Note: the PDK is modified. The flow below ran on ASAP7 with modified .lib files, in which the cells' delays, pin capacitances and power were randomly rescaled. The results are therefore not those of the original ASAP7. The other PDK files (.lef, .gds, wire RC) are unchanged.

`config.mk`:
```
export PLATFORM = asap7
export DESIGN_NAME = reg_file_wb
export DESIGN_NICKNAME = d
export VERILOG_FILES = /design/src/rtl/reg_file_wb.sv
export SDC_FILE = /design/constraint.sdc
export NUM_CORES = 1
export LEC_CHECK = 0
export BUFFER_PORTS_ARGS = -buffer_cell BUFx2_ASAP7_75t_R
export CAP_MARGIN = 20
export CORE_UTILIZATION = 51
export CORNER = TC
export CTS_CLUSTER_DIAMETER = 25
export CTS_CLUSTER_SIZE = 14
export DETAILED_ROUTE_END_ITERATION = 8
export PLACE_DENSITY = 0.71
export REMOVE_ABC_BUFFERS = 1
export SYNTH_ARGS = -nofsm -noshare
export SYNTH_HDL_FRONTEND = slang
export SYNTH_SLANG_ARGS = --single-unit
export TC_NLDM_LIB_FILES = /design/modified/asap7sc7p5t_AO_RVT_TT_nldm_211120.lib /design/modified/asap7sc7p5t_INVBUF_RVT_TT_nldm_220122.lib /design/modified/asap7sc7p5t_OA_RVT_TT_nldm_211120.lib /design/modified/asap7sc7p5t_SIMPLE_RVT_TT_nldm_211120.lib /design/modified/asap7sc7p5t_SEQ_RVT_TT_nldm_220123.lib
```
`constraint.sdc`:
```
# times in ps, capacitances in fF
create_clock -name clk -period 550 [get_ports clk]
set_clock_uncertainty 15 [all_clocks]
set_input_delay 27.5 -clock clk [delete_from_list [all_inputs] [get_ports clk]]
set_output_delay 27.5 -clock clk [all_outputs]
set_load 2 [all_outputs]
```
`src/rtl/reg_file_wb.sv`:
```
// -----------------------------------------------------------------------------
// reg_file_wb -- architectural register file behind the write-back mux.
//
// A write is captured into a one-entry write-back latch and commits to the
// register array on the following clock edge. The write enable is decoded
// from the same opcode that steers the write-back mux. A retired HALT blocks
// all further captures until reset; a write already in the latch still
// drains. Register 0 is an ordinary register.
//
// Optional feature macro: REGFILE_BYPASS_EN
//   defined   : read ports forward the latch contents when the addresses match
//   undefined : read ports see the array only (one bubble needed after a writer)
//
// Ports
//   clk        in   1       clock, rising edge
//   reset      in   1       asynchronous, active-high reset
//   wb_data_i  in   DATA_W  write-back byte from the write-back mux
//   opcode     in   4       opcode of the instruction in write-back
//   wb_valid   in   1       opcode / wb_data_i / wr_addr valid this cycle
//   wr_addr    in   ADDR_W  destination register
//   rd_addr_a  in   ADDR_W  read port A address
//   rd_addr_b  in   ADDR_W  read port B address
//   rd_data_a  out  DATA_W  read port A data (combinational)
//   rd_data_b  out  DATA_W  read port B data (combinational)
//   wr_pending out  1       write-back latch holds an uncommitted write
//   halted     out  1       HALT retired; further writes blocked
// -----------------------------------------------------------------------------
module reg_file_wb #(
  parameter int DATA_W   = 8,
  parameter int NUM_REGS = 8,
  parameter int ADDR_W   = 4
) (
  input  logic              clk,
  input  logic              reset,
  input  logic [DATA_W-1:0] wb_data_i,
  input  logic [3:0]        opcode,
  input  logic              wb_valid,
  input  logic [ADDR_W-1:0] wr_addr,
  input  logic [ADDR_W-1:0] rd_addr_a,
  input  logic [ADDR_W-1:0] rd_addr_b,
  output logic [DATA_W-1:0] rd_data_a,
  output logic [DATA_W-1:0] rd_data_b,
  output logic              wr_pending,
  output logic              halted
);

  // The array spans the full address space so any read index is legal;
  // entries at or above NUM_REGS are never written and stay at reset value.
  localparam int DEPTH = 1 << ADDR_W;

  localparam logic [3:0] OP_HALT = 4'b1110;

  function automatic logic is_write_op(input logic [3:0] op);
    case (op)
      4'b0111, 4'b1000, 4'b1001, 4'b1101, 4'b0000,
      4'b0001, 4'b0101, 4'b0110, 4'b0100: is_write_op = 1'b1;
      default:                            is_write_op = 1'b0;
    endcase
  endfunction

  logic [DATA_W-1:0] arr_q [DEPTH];

  logic              wb_we_q,   wb_we_d;
  logic [ADDR_W-1:0] wb_addr_q, wb_addr_d;
  logic [DATA_W-1:0] wb_data_q, wb_data_d;
  logic              halted_q,  halted_d;

  logic capture;
  logic halt_hit;

  // wb_valid gates every use of opcode/wr_addr/wb_data_i so unknowns on an
  // idle bus cannot reach state. Address/data hold when nothing is captured.
  always_comb begin
    capture   = wb_valid && is_write_op(opcode) && !halted_q &&
                (32'(wr_addr) < NUM_REGS);
    halt_hit  = wb_valid && (opcode == OP_HALT);
    wb_we_d   = capture;
    wb_addr_d = wb_addr_q;
    wb_data_d = wb_data_q;
    if (capture) begin
      wb_addr_d = wr_addr;
      wb_data_d = wb_data_i;
    end
    halted_d  = halted_q || halt_hit;
  end

  always_ff @(posedge clk or posedge reset) begin
    if (reset) begin
      for (int i = 0; i < DEPTH; i++) begin
        arr_q[i] <= '0;
      end
      wb_we_q   <= 1'b0;
      wb_addr_q <= '0;
      wb_data_q <= '0;
      halted_q  <= 1'b0;
    end else begin
      // Commit of the previous capture is independent of this edge's capture,
      // so a write sitting in the latch drains even on the HALT edge.
      if (wb_we_q) begin
        arr_q[wb_addr_q] <= wb_data_q;
      end
      wb_we_q   <= wb_we_d;
      wb_addr_q <= wb_addr_d;
      wb_data_q <= wb_data_d;
      halted_q  <= halted_d;
    end
  end

  logic [DATA_W-1:0] arr_a, arr_b;

  assign arr_a = (32'(rd_addr_a) < NUM_REGS) ? arr_q[rd_addr_a] : '0;
  assign arr_b = (32'(rd_addr_b) < NUM_REGS) ? arr_q[rd_addr_b] : '0;

`ifdef REGFILE_BYPASS_EN
  // wb_addr_q is always in range while wb_we_q is set, so a match implies
  // an in-range read address.
  always_comb begin
    rd_data_a = arr_a;
    rd_data_b = arr_b;
    if (wb_we_q && (rd_addr_a == wb_addr_q)) rd_data_a = wb_data_q;
    if (wb_we_q && (rd_addr_b == wb_addr_q)) rd_data_b = wb_data_q;
  end
`else
  always_comb begin
    rd_data_a = arr_a;
    rd_data_b = arr_b;
  end
`endif

  assign wr_pending = wb_we_q;
  assign halted     = halted_q;

endmodule

```
`asap7_excerpts/config.mk`:
```
# Some lines of asap7/config.mk
# A value set with ?= is a default, which the design's own settings replace.
export DONT_USE_CELLS          = *x1p*_ASAP7* *xp*_ASAP7*
export DONT_USE_CELLS          += SDF* ICG*
export MIN_ROUTING_LAYER       ?= M2
export MIN_CLK_ROUTING_LAYER   ?= M4
export MAX_ROUTING_LAYER       ?= M7
```
`asap7_excerpts/tech.lef`:
```
# Some lines of asap7/lef/asap7_tech_1x_201209.lef
LAYER M1
  TYPE ROUTING ;
  DIRECTION VERTICAL ;
  PITCH 0.036 ;
  WIDTH 0.018 ;
END M1
LAYER M2
  TYPE ROUTING ;
  DIRECTION HORIZONTAL ;
  WIDTH 0.018 ;
  PITCH 0.045 0.036 ;
END M2
LAYER M3
  TYPE ROUTING ;
  DIRECTION VERTICAL ;
  PITCH 0.036 ;
  WIDTH 0.018 ;
END M3
LAYER M4
  TYPE ROUTING ;
  DIRECTION HORIZONTAL ;
  PITCH 0.048 ;
  WIDTH 0.024 ;
END M4
LAYER M5
  TYPE ROUTING ;
  DIRECTION VERTICAL ;
  PITCH 0.048 ;
  WIDTH 0.024 ;
END M5
LAYER M6
  TYPE ROUTING ;
  DIRECTION HORIZONTAL ;
  PITCH 0.064 ;
  WIDTH 0.032 ;
END M6
LAYER M7
  TYPE ROUTING ;
  DIRECTION VERTICAL ;
  PITCH 0.064 ;
  WIDTH 0.032 ;
  TYPE ROUTING ;
  DIRECTION VERTICAL ;
END M7
# Some lines of asap7/lef/asap7sc7p5t_28_R_1x_220121a.lef
SITE asap7sc7p5t
  CLASS CORE ;
  SIZE 0.054 BY 0.270 ;
END asap7sc7p5t
```
`asap7_excerpts/setRC.tcl`:
```
# Some lines of asap7/setRC.tcl
# kohm/um and fF/um, for estimates until the routed wires are extracted.
set_layer_rc -layer M2 -resistance 4.62311E-02 -capacitance 1.84542E-01
set_layer_rc -layer M3 -resistance 3.63251E-02 -capacitance 1.53955E-01
set_layer_rc -layer M4 -resistance 2.03083E-02 -capacitance 1.89434E-01
set_layer_rc -layer M5 -resistance 1.93005E-02 -capacitance 1.71593E-01
set_layer_rc -layer M6 -resistance 1.18619E-02 -capacitance 1.76146E-01
set_layer_rc -layer M7 -resistance 1.25311E-02 -capacitance 1.47030E-01
set_wire_rc -signal -resistance 3.23151E-02 -capacitance 1.73323E-01
set_wire_rc -clock -resistance 5.13971E-02 -capacitance 1.44549E-01
```
`asap7_excerpts/modified/cells.lib`:
```
/* modified .lib (not the original values) */
/* An excerpt, not the whole library; the values are the modified ones that the flow read. It holds,
   for a selection of cell families, the type with the most instances after synthesis of run 1. It
   also covers part of the worst setup path after layout of run 1. Some of that path's arcs have
   their delay table, with only the index points near the path's slews and loads. Of an arc's
   conditions, only those that set its delay on the path are kept. Further tables are examples, with
   their first few index points only. Units and nominal conditions, the same in each file, are given
   once. Everything else is left out. */
/* /design/modified/asap7sc7p5t_AO_RVT_TT_nldm_211120.lib (modified) */
library (asap7sc7p5t_AO_RVT_TT_nldm_211120) {
  delay_model : table_lookup;
  capacitive_load_unit (1,ff);
  leakage_power_unit : "1pW";
  time_unit : "1ps";
  voltage_unit : "1V";
  nom_voltage : 0.7;
  lu_table_template (delay_template_7x7_x1) {
    variable_1 : input_net_transition;
    variable_2 : total_output_net_capacitance;
  }
  power_lut_template (power_template_7x7_x1) {
    variable_1 : input_transition_time;
    variable_2 : total_output_net_capacitance;
  }
  cell (AO21x1_ASAP7_75t_R) {
    area : 0.08748;
    pin (Y) {
      direction : output;
      function : "(A1 * A2) + (B)";
      timing () {
        related_pin : "A2";
        timing_sense : positive_unate;
        timing_type : combinational;
        cell_fall (delay_template_7x7_x1) {
          index_1 ("80, 160");
          index_2 ("0.72, 1.44");
          values ( \
            "26.3509, 28.786", \
            "33.4537, 36.0666" \
          );
        }
      }
    }
    pin (A1) {
      direction : input;
      capacitance : 0.695031;
      rise_capacitance : 0.695031;
      fall_capacitance : 0.684349;
    }
    pin (A2) {
      direction : input;
      capacitance : 0.712525;
      rise_capacitance : 0.712525;
      fall_capacitance : 0.712012;
    }
    pin (B) {
      direction : input;
      capacitance : 0.713421;
      rise_capacitance : 0.705637;
      fall_capacitance : 0.713421;
    }
  }
  cell (AO221x1_ASAP7_75t_R) {
    area : 0.1458;
    pin (Y) {
      direction : output;
      function : "(A1 * A2) + (B1 * B2) + (C)";
      timing () {
        related_pin : "A2";
        timing_sense : positive_unate;
        timing_type : combinational;
        when : "(A1 * B1 * !B2 * !C)";
        cell_fall (delay_template_7x7_x1) {
          index_1 ("5, 10");
          index_2 ("1.44, 2.88, 5.76");
          values ( \
            "24.7542, 29.2187, 36.9573", \
            "25.7447, 30.1996, 37.9406" \
          );
        }
      }
    }
    pin (A1) {
      direction : input;
      capacitance : 0.589888;
      rise_capacitance : 0.581151;
      fall_capacitance : 0.589888;
    }
    pin (A2) {
      direction : input;
      capacitance : 0.547007;
      rise_capacitance : 0.54424;
      fall_capacitance : 0.547007;
    }
    pin (B1) {
      direction : input;
      capacitance : 0.647295;
      rise_capacitance : 0.647056;
      fall_capacitance : 0.647295;
    }
    pin (B2) {
      direction : input;
      capacitance : 0.606193;
      rise_capacitance : 0.606193;
      fall_capacitance : 0.599256;
    }
    pin (C) {
      direction : input;
      capacitance : 0.602073;
      rise_capacitance : 0.594065;
      fall_capacitance : 0.602073;
    }
  }
  cell (AOI21x1_ASAP7_75t_R) {
    area : 0.11664;
    leakage_power () {
      value : 50.7836;
    }
    pin (Y) {
      direction : output;
      function : "(!A1 * !B) + (!A2 * !B)";
      timing () {
        related_pin : "B";
        timing_sense : negative_unate;
        timing_type : combinational;
        when : "(A1 * !A2)";
        cell_rise (delay_template_7x7_x1) {
          index_1 ("5, 10, 20, 40");
          index_2 ("0.72, 1.44");
          values ( \
            "7.70707, 9.87728", \
            "8.81557, 11.0252", \
            "11.1604, 13.4423", \
            "14.3775, 17.4692" \
          );
        }
      }
      internal_power () {
        related_pin : "B";
        when : "(!A1 * !A2)";
        rise_power (power_template_7x7_x1) {
          index_1 ("5, 10");
          index_2 ("0.36, 0.72, 1.44");
          values ( \
            "0.344974, 0.350341, 0.356891", \
            "0.33716, 0.343837, 0.349876" \
          );
        }
      }
    }
    pin (A1) {
      direction : input;
      capacitance : 1.39065;
      rise_capacitance : 1.37354;
      fall_capacitance : 1.39065;
    }
    pin (A2) {
      direction : input;
      capacitance : 1.20411;
      rise_capacitance : 1.20411;
      fall_capacitance : 1.20308;
    }
    pin (B) {
      direction : input;
      capacitance : 1.41796;
      rise_capacitance : 1.41796;
      fall_capacitance : 1.4155;
    }
  }
}
/* /design/modified/asap7sc7p5t_INVBUF_RVT_TT_nldm_220122.lib (modified) */
library (asap7sc7p5t_INVBUF_RVT_TT_nldm_211120) {
  lu_table_template (delay_template_7x7_x1) {
    variable_1 : input_net_transition;
    variable_2 : total_output_net_capacitance;
  }
  cell (BUFx2_ASAP7_75t_R) {
    area : 0.0729;
    leakage_power () {
      value : 69.5773;
    }
    pin (Y) {
      direction : output;
      function : "A";
      timing () {
        related_pin : "A";
        timing_sense : positive_unate;
        timing_type : combinational;
        cell_rise (delay_template_7x7_x1) {
          index_1 ("5, 10, 20");
          index_2 ("1.44, 2.88, 5.76, 11.52, 23.04, 46.08");
          values ( \
            "11.4832, 13.7314, 17.7828, 25.539, 40.8518, 71.4059", \
            "12.6886, 14.8896, 19.0152, 26.7252, 42.0212, 72.5791", \
            "14.8792, 17.0951, 21.1285, 28.8367, 44.1643, 74.7224" \
          );
        }
      }
    }
    pin (A) {
      direction : input;
      capacitance : 0.566336;
      rise_capacitance : 0.566336;
      fall_capacitance : 0.566284;
    }
  }
  cell (INVx1_ASAP7_75t_R) {
    area : 0.04374;
    leakage_power () {
      value : 32.23;
    }
    pin (Y) {
      direction : output;
      function : "!A";
      timing () {
        related_pin : "A";
        timing_sense : negative_unate;
        timing_type : combinational;
        cell_fall (delay_template_7x7_x1) {
          index_1 ("80, 160, 320");
          index_2 ("5.76, 11.52, 23.04");
          values ( \
            "42.8997, 61.9129, 95.6938", \
            "57.9928, 83.8376, 122.387", \
            "77.6488, 113.457, 166.009" \
          );
        }
      }
    }
    pin (A) {
      direction : input;
      capacitance : 0.768711;
      rise_capacitance : 0.768711;
      fall_capacitance : 0.768362;
    }
  }
}
/* /design/modified/asap7sc7p5t_OA_RVT_TT_nldm_211120.lib (modified) */
library (asap7sc7p5t_OA_RVT_TT_nldm_211120) {
  lu_table_template (delay_template_7x7_x1) {
    variable_1 : input_net_transition;
    variable_2 : total_output_net_capacitance;
  }
  cell (OA211x2_ASAP7_75t_R) {
    area : 0.11664;
    leakage_power () {
      value : 83.9764;
    }
    pin (Y) {
      direction : output;
      function : "(A1 * B * C) + (A2 * B * C)";
      timing () {
        related_pin : "A1";
        timing_sense : positive_unate;
        timing_type : combinational;
        cell_rise (delay_template_7x7_x1) {
          index_1 ("5, 10, 20");
          index_2 ("1.44, 2.88");
          values ( \
            "19.5369, 22.6461", \
            "20.5833, 23.6964", \
            "22.8818, 25.9837" \
          );
        }
      }
    }
    pin (A1) {
      direction : input;
      capacitance : 0.414878;
      rise_capacitance : 0.410655;
      fall_capacitance : 0.414878;
    }
    pin (A2) {
      direction : input;
      capacitance : 0.439372;
      rise_capacitance : 0.439153;
      fall_capacitance : 0.439372;
    }
    pin (B) {
      direction : input;
      capacitance : 0.33474;
      rise_capacitance : 0.33474;
      fall_capacitance : 0.329417;
    }
    pin (C) {
      direction : input;
      capacitance : 0.343786;
      rise_capacitance : 0.343786;
      fall_capacitance : 0.336478;
    }
  }
}
/* /design/modified/asap7sc7p5t_SIMPLE_RVT_TT_nldm_211120.lib (modified) */
library (asap7sc7p5t_SIMPLE_RVT_TT_nldm_211120) {
  lu_table_template (delay_template_7x7_x1) {
    variable_1 : input_net_transition;
    variable_2 : total_output_net_capacitance;
  }
  power_lut_template (power_template_7x7_x1) {
    variable_1 : input_transition_time;
    variable_2 : total_output_net_capacitance;
  }
  cell (AND2x2_ASAP7_75t_R) {
    area : 0.08748;
    leakage_power () {
      value : 94.3652;
    }
    pin (Y) {
      direction : output;
      function : "(A * B)";
      timing () {
        related_pin : "A";
        timing_sense : positive_unate;
        timing_type : combinational;
        cell_rise (delay_template_7x7_x1) {
          index_1 ("5, 10");
          index_2 ("1.44, 2.88");
          values ( \
            "13.3427, 15.8031", \
            "14.1744, 16.6274" \
          );
        }
      }
      internal_power () {
        related_pin : "B";
        rise_power (power_template_7x7_x1) {
          index_1 ("5, 10");
          index_2 ("1.44, 2.88");
          values ( \
            "0.276653, 0.289178", \
            "0.27131, 0.283697" \
          );
        }
      }
    }
    pin (A) {
      direction : input;
      capacitance : 0.599324;
      rise_capacitance : 0.599324;
      fall_capacitance : 0.582928;
    }
    pin (B) {
      direction : input;
      capacitance : 0.652639;
      rise_capacitance : 0.652271;
      fall_capacitance : 0.652639;
    }
  }
  cell (NAND2x1_ASAP7_75t_R) {
    area : 0.08748;
    leakage_power () {
      value : 38.3189;
    }
    pin (Y) {
      direction : output;
      function : "(!A) + (!B)";
      timing () {
        related_pin : "A";
        timing_sense : negative_unate;
        timing_type : combinational;
        cell_rise (delay_template_7x7_x1) {
          index_1 ("5, 10, 20");
          index_2 ("0.72, 1.44, 2.88");
          values ( \
            "13.3865, 17.2103, 24.6684", \
            "15.5993, 19.5487, 26.9819", \
            "20.3184, 24.1933, 31.7186" \
          );
        }
      }
    }
    pin (A) {
      direction : input;
      capacitance : 1.109;
      rise_capacitance : 1.109;
      fall_capacitance : 1.06845;
    }
    pin (B) {
      direction : input;
      capacitance : 1.10917;
      rise_capacitance : 1.1075;
      fall_capacitance : 1.10917;
    }
  }
  cell (NOR2x1_ASAP7_75t_R) {
    area : 0.08748;
    leakage_power () {
      value : 68.1121;
    }
    pin (Y) {
      direction : output;
      function : "(!A * !B)";
      timing () {
        related_pin : "A";
        timing_sense : negative_unate;
        timing_type : combinational;
        cell_rise (delay_template_7x7_x1) {
          index_1 ("5, 10");
          index_2 ("0.72, 1.44, 2.88");
          values ( \
            "10.1608, 13.2324, 19.2834", \
            "11.8069, 14.9027, 20.9853" \
          );
        }
      }
    }
    pin (A) {
      direction : input;
      capacitance : 1.02139;
      rise_capacitance : 0.983018;
      fall_capacitance : 1.02139;
    }
    pin (B) {
      direction : input;
      capacitance : 1.03752;
      rise_capacitance : 1.03752;
      fall_capacitance : 1.035;
    }
  }
  cell (OR3x1_ASAP7_75t_R) {
    area : 0.08748;
    leakage_power () {
      value : 46.4297;
    }
    pin (Y) {
      direction : output;
      function : "(A) + (B) + (C)";
      timing () {
        related_pin : "A";
        timing_sense : positive_unate;
        timing_type : combinational;
        cell_rise (delay_template_7x7_x1) {
          index_1 ("5, 10, 20");
          index_2 ("0.72, 1.44");
          values ( \
            "13.5708, 16.6923", \
            "15.28, 18.3956", \
            "18.2125, 21.3356" \
          );
        }
      }
    }
    pin (A) {
      direction : input;
      capacitance : 0.733471;
      rise_capacitance : 0.733471;
      fall_capacitance : 0.730871;
    }
    pin (B) {
      direction : input;
      capacitance : 0.685797;
      rise_capacitance : 0.671761;
      fall_capacitance : 0.685797;
    }
    pin (C) {
      direction : input;
      capacitance : 0.686152;
      rise_capacitance : 0.670807;
      fall_capacitance : 0.686152;
    }
  }
  cell (TIEHIx1_ASAP7_75t_R) {
    area : 0.04374;
    leakage_power () {
      value : 0.605015;
    }
    pin (H) {
      direction : output;
      function : "1";
    }
  }
}
/* /design/modified/asap7sc7p5t_SEQ_RVT_TT_nldm_220123.lib (modified) */
library (asap7sc7p5t_SEQ_RVT_TT_nldm_220123) {
  lu_table_template (delay_template_7x7) {
    variable_1 : input_net_transition;
    variable_2 : total_output_net_capacitance;
  }
  power_lut_template (passive_power_template_7x1) {
    variable_1 : input_transition_time;
  }
  cell (DFFASRHQNx1_ASAP7_75t_R) {
    area : 0.37908;
    leakage_power () {
      value : 196.217;
    }
    pin (QN) {
      direction : output;
      function : "IQN";
      timing () {
        related_pin : "CLK";
        timing_sense : non_unate;
        timing_type : rising_edge;
        cell_rise (delay_template_7x7) {
          index_1 ("5, 10, 20");
          index_2 ("0.72, 1.44");
          values ( \
            "34.3616, 37.8366", \
            "35.5172, 38.9911", \
            "37.7653, 41.2508" \
          );
        }
      }
    }
    pin (CLK) {
      direction : input;
      capacitance : 0.495302;
      rise_capacitance : 0.495302;
      fall_capacitance : 0.493373;
      internal_power () {
        when : "(!D * !RESETN * !SETN * !QN)";
        rise_power (passive_power_template_7x1) {
          index_1 ("5, 10, 20");
          values ( \
            "0.448584, 0.443701, 0.435503" \
          );
        }
      }
    }
    pin (D) {
      direction : input;
      capacitance : 0.600997;
      rise_capacitance : 0.600997;
      fall_capacitance : 0.597868;
    }
    pin (RESETN) {
      direction : input;
      capacitance : 0.791575;
      rise_capacitance : 0.791575;
      fall_capacitance : 0.788937;
    }
    pin (SETN) {
      direction : input;
      capacitance : 1.15501;
      rise_capacitance : 1.15265;
      fall_capacitance : 1.15501;
    }
    ff (IQN,IQNN) {
      clear : "!SETN";
      clocked_on : "CLK";
      next_state : "!D";
      preset : "!RESETN";
    }
  }
}
```
The following results are with the modified .lib, not the original.
-- After elaboration in Yosys (flattened, before gate mapping)
Memory sizes are Yosys's and may differ from the RTL's.
Index checks and enable logic that the tools add are counted.
W data, S select, Z words.
- register bits after elaboration: 142
- memory bits (read-only): 16
- input port bits: 27
- word-level logic and storage cells: 50
- memories kept: 1
- order comparisons: 7
- equality and inequality tests: 1
- multiplexer cells: 11
- bitwise operators: 3
- reduce and logical (&&, ||, !) cells: 7
- memory list (memory ; words ; width ; read ports ; clocked after Yosys merged registers in ; write ports ; RTL line ; text):
    (name not given) ; 16 ; 1 ; 1 ; 0 ; 0 ; 54 ; case (op)
- operators with widths (cell ; number):
    $bwmux W128 ; 1
    $bmux W8 S4 ; 2
    $mux W8 ; 7
    $demux W8 S4 ; 1
    $ge A5 B5 Y1 const B ; 3
    $not A4 Y5 ; 3
    $lt A4 B4 Y1 const B ; 3
    $logic_and A1 B1 Y1 ; 5
    $lt A5 B1 Y1 const B ; 1
    $eq A4 B4 Y1 const B ; 1
    $logic_not A1 Y1 ; 1
    $logic_or A1 B1 Y1 ; 1

-- Longest topological paths before layout
Gate-level depths: netlist of run 1.
- depth in word-level cells: 6
- gate-level depth with buffers: 6
- gate-level depth less buffers: 4

-- Worst setup path before layout of run 1
Ideal clock, no wire load.
- path kind: register to register
- start point: reg wb_addr_q[3]
- end point: reg arr_q[67] (netlist bit)
- library setup time: 13.4 ps
- data arrival time: 163.8 ps
- required time: 521.6 ps
- slack: 357.7 ps
- stages on the path, launching flop included: 7
- buffers on the path: 2
- clock period less this slack: 192.3 ps
- cells stage by stage: DFFASRHQNx1 -> BUFx12f -> INVx5 -> OR3x2 -> OR3x1 -> BUFx6f -> AOI21x1
- word-level cells in the longest chain between the ends: 6
- RTL lines (element ; RTL line ; text):
    from (decl) ; 64 ; logic [ADDR_W-1:0] wb_addr_q, wb_addr_d;
    from (signal assigned) ; 103 ; wb_addr_q <= wb_addr_d;
    $not A4 Y5 (implied by the code) * ; 100 ; arr_q[wb_addr_q] <= wb_data_q;
    $ge A5 B5 Y1 (implied by the code) / $lt A5 B1 Y1 (equally long branches) ; 100 ;
    $logic_and A1 B1 Y1 (implied by the code) ; 100 ;
    $mux W8 (implied by the code) ; 100 ;
    $demux W8 S4 * ; 100 ;
    $bwmux W128 * ; 100 ;
    to (signal, indexed assignment) ; 100 ;
    to (decl) ; 61 ; logic [DATA_W-1:0] arr_q [DEPTH];
Every way passes the cells marked *; elsewhere a longest branch is shown, timed or not.
A chain may end at the register's enable or synchronous reset.

-- Worst setup path in the final report of run 1
- start point: in rd_addr_a[0]
- end point: out rd_data_a[1]
- word-level cells in the longest chain between the ends: 5
- RTL lines (element ; RTL line ; text):
    from (decl) ; 39 ; input logic [ADDR_W-1:0] rd_addr_a,
    $not A4 Y5 (implied by the code) ; 111 ; assign arr_a = (32'(rd_addr_a) < NUM_REGS) ? arr_q[rd_addr_a] : '0;
    $bmux W8 S4 ; 111 ;
    $mux W8 (implied by the code) (2 in series) ; 111 ;
    $mux W8 * ; 111 ;
    to (decl) ; 41 ; output logic [DATA_W-1:0] rd_data_a,
Every way passes the cells marked *; elsewhere a longest branch is shown, timed or not. The select of a mux whose other input is x is not followed.

-- Cells and area after synthesis of run 1, for the excerpt's cell types
- instances and area (library cell ; number ; total area (um^2)):
    AND2x2 ; 81 ; 7.086
    DFFASRHQNx1 ; 78 ; 29.568
    AOI21x1 ; 75 ; 8.748
    NAND2x1 ; 49 ; 4.287
    AO21x1 ; 35 ; 3.062
    OA211x2 ; 32 ; 3.732
    INVx1 ; 26 ; 1.137
    BUFx2 ; 25 ; 1.822
    NOR2x1 ; 20 ; 1.750
    AO221x1 ; 16 ; 2.333
    OR3x1 ; 6 ; 0.525
    TIEHIx1 ; 1 ; 0.044
    types not in the excerpt (15) ; 57 ; 7.261
    total ; 501 ; 71.355

-- Cell delays on the worst setup path of the routed design of run 1
With extracted wires. A load is pins plus wire; the timer also models wire resistance, so a delay can differ from the table's value at that load.
- path kind: input to output
- input arrival: 27.5 ps
- arc by arc (library cell ; arc ; edge in and out ; wire delay to the input (ps) ; input slew (ps) ; fanout ; load capacitance (fF) ; arc delay (ps) ; arrival at the output (ps)):
    BUFx2 ; A to Y ; rise to rise ; 0.0 ; 0.1 ; 49 ; 41.66 ; 53.1 ; 80.6
    INVx1 ; A to Y ; rise to fall ; 12.8 ; 144.2 ; 16 ; 13.90 ; 86.8 ; 180.2
    AO21x1 ; A2 to Y ; fall to fall ; 0.4 ; 112.5 ; 1 ; 0.68 ; 29.1 ; 209.7
    AO221x1 ; A2 to Y ; fall to fall ; 0.1 ; 9.2 ; 1 ; 2.04 ; 27.3 ; 237.0
    AOI21x1 ; B to Y ; fall to rise ; 0.4 ; 16.9 ; 1 ; 0.95 ; 11.1 ; 248.5
    BUFx2 ; A to Y ; rise to rise ; 0.1 ; 14.6 ; 1 ; 2.23 ; 14.8 ; 263.5
- data arrival time: 263.6 ps
- required time: 507.5 ps
- slack: 243.9 ps

The following results are with the modified .lib, not the original.
==> run_results.csv, run 1 <==
group,metric,value,unit
outcome,status,"finished, final reports clean",
placement,gp_congestion,0.557,
global_routing,grt_pass1_vias,4539,
finish,fin_nets,649,
timing,tightestPinTransition,173,ps
finish,layout-drive-gt1-share,36.2,%
clock_tree,cts.clk_slew.worst_paths,17,ps
timing,hold_violations,0,
logic_synthesis,syn_avg_cell_area,0.142,µm²
clock_tree,cts_root_buf,"BUFx4",
worst_setup_path,cp_data_required_time,507,ps
worst_setup_path,critical-path-top-delay-family,"buffers and inverters",
placement,port_buffers,44,
finish,multi_input_area,36.9,µm²
worst_setup_path,startpoint_type,"primary input",
logic_synthesis,seq_area_frac_synth,41.4,%
worst_setup_path,cpMostUsedCell,"BUFx2",
die,ios,45,
worst_setup_path,cp-end-kind,"primary output",
die,die_w,13.8,µm
die,core,137,µm²
timing,grt_setup_unrepaired,"false",
die,die_area,191,µm²
run,maxCapViolCount,0,
clock_tree,cts_num_sinks,78,
logic_synthesis,ys_warn_count,1,
worst_setup_path,path_cells,"BUFx2, INVx1, AO21x1, AO221x1, AOI21x1, BUFx2",
detailed_routing,wl_m4,158,µm
power_and_ir_drop,p_leak,29.5,nW
detailed_routing,dr_total_vias,5111,
detailed_routing,dr_wl_m3,740,µm
worst_setup_path,arrival,264,ps
logic_synthesis,synth_cells,501,
finish,area_growth,12.9,%
timing,hold_ws,2.77,ps
timing,timing.fmax,3.27,GHz
detailed_routing,first_pass_iters,4,
die,num_rows,43,
worst_setup_path,max_stage_delay,87,ps
power_and_ir_drop,vdd_drop_max,4.08,mV
detailed_routing,drt-initial-drc-count,159,
detailed_routing,viasPerCell,7.17,
clock_tree,cts_tree,"built",
global_routing,grt_max_degree,50,
timing,period_share,55.7,%
timing,fin_setup_tns,0,ps
detailed_routing,m2_length,617,µm
global_routing,overflow,0,
finish,mostFrequentLayoutCells,"81 x AND2x2, 78 x DFFASRHQNx1, 78 x TIEHIx1",
timing,finalSetupViolCount,0,
global_routing,grt_pass1_wl,2.48,mm
detailed_routing,drtAntennaViolNets,0,
logic_synthesis,netlist_area,71.4,µm²
min_path,hp-class,"in -> async",
finish,num-fill-cells,739,
clock_tree,cts_setup_buffers,0,
detailed_routing,drc,0,
die,initial_core_util,52.2,%
global_routing,grt_use_total,10.3,%
die,die_y,13.8,µm
worst_setup_path,crit_fanout,49,
clock_tree,clk_latency,43,ps
timing,layout_min_cycle_time,306,ps
worst_setup_path,worstSetupPathType,"in -> out",
power_and_ir_drop,total_power,0.967,mW
timing,drv_slew,0,
clock_tree,cts_resized,0,
clock_tree,cts_buffer_depth,2,
timing,max-slew-margin-rel,46.0,%
detailed_routing,wl_per_cell,2.17,µm
worst_setup_path,cp_slowest_cell,"INVx1",
placement,dpl.hpwl,1.12,mm
worst_setup_path,cp_num_buf_inv,3,
detailed_routing,drt-total-wl,1.55,mm
power_and_ir_drop,power_density,12000,mW/mm²
finish,final_common_cell,"AND2x2",
finish,antenna_cells,0,
finish,regArea,29.6,µm²
clock_tree,htree_levels,3,
logic_synthesis,synth_seq_cells,78,
clock_tree,cts_buffers,9,
logic_synthesis,netlist-cell-type-count,27,
==> cell type report <==
| cell class | count | area share, % |
|---|---|---|
| clock buffer | 11 | 1.43 |
| clock inverter | 5 | 0.471 |
| inverter | 31 | 1.85 |
| multi-input combinational | 354 | 45.8 |
| sequential | 78 | 36.7 |
| tap | 86 | 3.11 |
| tie | 78 | 4.24 |
| timing repair buffer | 70 | 6.35 |
==> routing by layer <==
| metal | GRT usage, % | up-vias | part of all wire (%) |
|---|---|---|---|
| M7 | 0 | - | 0 |
| M6 | 0 | 0 | 0 |
| M5 | 2.71 | 0 | 2.2 |
| M4 | 3.07 | 31 | 10 |
| M3 | 19.4 | 339 | 48 |
| M2 | 25.4 | 2848 | 40 |
| M1 | - | 1893 | - |
==> sequential cells by signal, summed over array words and instances (netlist names) <==
name        flops
wb_data_q       8
wr_pending      1
arr_q          64
wb_addr_q       4
halted          1
==> metrics by stage <==
step,setup WS (ps),std cells,cell area [µm²],util [%]
after floorplan,302,541,71.4,-
after global placement,251,672,77.2,56.5
after detailed placement,247,672,77.2,56.5
after CTS,247,713,80.6,58.9
after global routing,234,713,80.6,58.9
final,244,713,80.6,58.9
==> kinds of logic after synthesis <==
kind of cell | count (synthesis) | share of synthesized area, %
other | 1 | 0.0613
AOI/OAI and AO/OA | 185 | 30.0
and+or+nand+nor | 169 | 21.7
DFF | 78 | 41.4
buffers and inverters | 68 | 6.74
==> path summary, 6_finish.rpt <==
path | from | end | slack (ps) | depth (start not counted)
worst min register to register | arr_q[127] | arr_q[127] | 28 | 1
worst max register to register | wb_addr_q[3] | arr_q[70] | 300 | 4
worst min-delay path | reset | halted | 3 | 2
max in group asynchronous | reset | arr_q[125] | 415 | 3
worst max-delay path | rd_addr_a[0] | rd_data_a[1] | 244 | 6
min in group clk | opcode[1] | halted | 6 | 4
==> cells in the mapped netlist <==
cell type,instances,area [µm²]
AND2x2,81,7.09
AND4x1,1,0.102
AND5x1,5,0.583
AND5x2,2,0.583
AO21x1,35,3.06
AO221x1,16,2.33
AOI211x1,11,1.92
AOI21x1,75,8.75
BUFx12f,1,0.262
BUFx2,25,1.82
BUFx3,6,0.525
BUFx6f,5,0.729
DFFASRHQNx1,78,29.6
INVx1,26,1.14
INVx2,4,0.233
INVx5,1,0.102
NAND2x1,49,4.29
NAND2x2,1,0.146
NOR2x1,20,1.75
NOR2x2,1,0.146
OA211x2,32,3.73
OA21x2,16,1.63
OR2x2,1,0.0875
OR3x1,6,0.525
OR3x2,1,0.102
OR4x1,1,0.102
TIEHIx1,1,0.0437
==> power breakdown <==
part	switching [mW]	internal (mW)	total, mW
registers	0.111	0.439	0.550
logic	0.108	0.173	0.282
clock network	0.0648	0.0704	0.135
==> what timing repair did <==
item / CTS / global route
endpoints found under the setup margin: 0 / 0
hold buffers: 25 / 0
hold endpoints to repair: 12 / 0
No activity file was read; power rests on OpenSTA's default activity.
==> run 2: changes to the inputs <==
- clock period: 550 -> 290 ps (I/O delays scaled with it)
The following results are with the modified .lib, not the original.
==> run_results.csv, run 2 (synthesis gave the netlist of run 1 again) <==
group,metric,value,unit
detailed_routing,drtAntennaViolNets,0,
timing,period_share,84.7,%
worst_setup_path,cp_slowest_cell,"OR3x1",
finish,antenna_cells,0,
worst_setup_path,worstSetupPathType,"reg -> reg",
detailed_routing,first_pass_iters,4,
min_path,hp-class,"in -> reg",
global_routing,grt_pass1_wl,2.46,mm
clock_tree,cts_setup_buffers,0,
min_path,hp-start,"wb_data_i[0]",
clock_tree,holdBufCountCts,40,
finish,final_common_cell,"BUFx2",
die,die_w,13.8,µm
die,die_area,191,µm²
finish,layout-drive-gt1-share,38.4,%
finish,reg_top3,"arr_q: 64 flops, wb_data_q: 8 flops, wb_addr_q: 4 flops",
finish,area_growth,15.9,%
timing,max-slew-margin-rel,59.8,%
timing,hold_violations,0,
detailed_routing,drt-initial-drc-count,141,
detailed_routing,drt-total-wl,1.58,mm
clock_tree,cts_num_sinks,78,
timing,finalSetupViolCount,0,
global_routing,grt_use_total,10.3,%
placement,gp_congestion,0.581,
detailed_routing,wl_per_cell,2.14,µm
worst_setup_path,cp-end-kind,"register",
worst_setup_path,rr_startpoint,"wb_addr_q[3]",
die,die_y,13.8,µm
clock_tree,cts_tree,"built",
detailed_routing,drc,0,
timing,timing.fmax,4.07,GHz
finish,largest_register_ffs,64,
power_and_ir_drop,vdd_drop_max,7.56,mV
die,num_rows,43,
power_and_ir_drop,total_power,1.88,mW
worst_setup_path,crit_fanout,8,
finish,fin_nets,671,
timing,layout_min_cycle_time,246,ps
worst_setup_path,startpoint_type,"register",
global_routing,overflow,0,
global_routing,grt_max_degree,56,
finish,top_register,"arr_q",
timing,tightestPinTransition,129,ps
worst_setup_path,startpoint,"wb_addr_q[3]",
placement,port_buffers,44,
worst_setup_path,arrival,259,ps
clock_tree,cts_resized,0,
outcome,status,"finished, final reports clean",
die,ios,45,
clock_tree,clk_latency,43,ps
worst_setup_path,path_cells,"INVx5, OR3x2, OR3x1, AOI21x1",
clock_tree,cts_buffer_depth,2,
worst_setup_path,r2r_cells,4,
clock_tree,htree_levels,3,
finish,num-fill-cells,763,
die,core,137,µm²
detailed_routing,viasPerCell,7.12,
timing,drv_slew,0,
clock_tree,cts.clk_slew.worst_paths,18,ps
worst_setup_path,max_stage_delay,69,ps
placement,dpl.hpwl,1.13,mm
finish,mostFrequentLayoutCells,"85 x BUFx2, 81 x AND2x2, 78 x DFFASRHQNx1, 78 x TIEHIx1, 75 x AOI21x1",
power_and_ir_drop,power_density,22800,mW/mm²
detailed_routing,dr_total_vias,5236,
global_routing,grt_pass1_vias,4631,
worst_setup_path,r2r_setup_slack,44,ps
timing,fin_setup_tns,0,ps
worst_setup_path,cp_data_required_time,304,ps
timing,hold_ws,1.35,ps
worst_setup_path,r2r_end,"arr_q[65]",
timing,grt_setup_unrepaired,"false",
power_and_ir_drop,p_leak,31.3,nW
run,maxCapViolCount,0,
worst_setup_path,critPathCapture,"arr_q[65]",
clock_tree,cts_buffers,9,
die,initial_core_util,52.2,%
clock_tree,cts_root_buf,"BUFx4",
run 2: changes by cell type in the layout (fill, tap and decap cells not counted), sizes merged:
| cell | before | now |
|---|---|---|
| BUF | 81 | 105 |
| INV | 36 | 34 |
run 2: layout make-up:
class                           instances  area, µm²  area share, %
Tap cell                               86       2.51           3.03
Multi-Input combinational cell        354       36.9           44.7
Clock inverter                          3      0.248          0.300
Clock buffer                           13       1.55           1.87
Timing Repair Buffer                   92       7.00           8.46
Inverter                               31       1.49           1.80
Tie cell                               78       3.41           4.13
Sequential cell                        78       29.6           35.8
run 2: through the flow:
| stage | util (%) | std cells | setup WS [ps] | cell area [µm²] |
|---|---|---|---|---|
| finish | 60.5 | 735 | 44.4 | 82.7 |
| global route | 60.5 | 735 | 40.3 | 82.7 |
| CTS | 60.5 | 735 | 47.4 | 82.7 |
| detailed placement | 57.1 | 679 | 45.8 | 78.0 |
| global placement | 57.1 | 679 | 51.0 | 78.0 |
| floorplan | - | 541 | 53.5 | 71.4 |
run 2: report_power, final:
part / total [mW] / leakage, nW / internal [mW] / switching (mW)
registers: 1.04 / 9.07 / 0.832 / 0.203
logic: 0.546 / 21.1 / 0.337 / 0.208
clock network: 0.301 / 1.16 / 0.176 / 0.125
run 2: worst max-delay path, delay by kind of cell, from the launching register on:
kind	cells	cell delay [ps]
simple gates	2	115
buf+inv	1	13
compound gates	1	17
flops	1	67
run 2: worst min-delay path by stage:
stage | endpoint | cells after the start
6_report | wb_data_q[0] | 6
5_1_grt | wb_data_q[0] | 6
4_1_cts | wb_data_q[5] | 6
3_5_place_dp | wb_addr_q[2] | 3
3_3_place_gp | wb_data_q[5] | 3
2_1_floorplan | wb_addr_q[0] | 2
run 2: routing by layer:
layer / track usage (%) / routed length [µm] / up-vias
M6: 0 / 0 / 0
M1: - / - / 1937
M5: 2.75 / 30 / 0
M7: 0 / 0 / -
M2: 24.5 / 615 / 2915
M4: 2.58 / 145 / 35
M3: 20.5 / 784 / 349
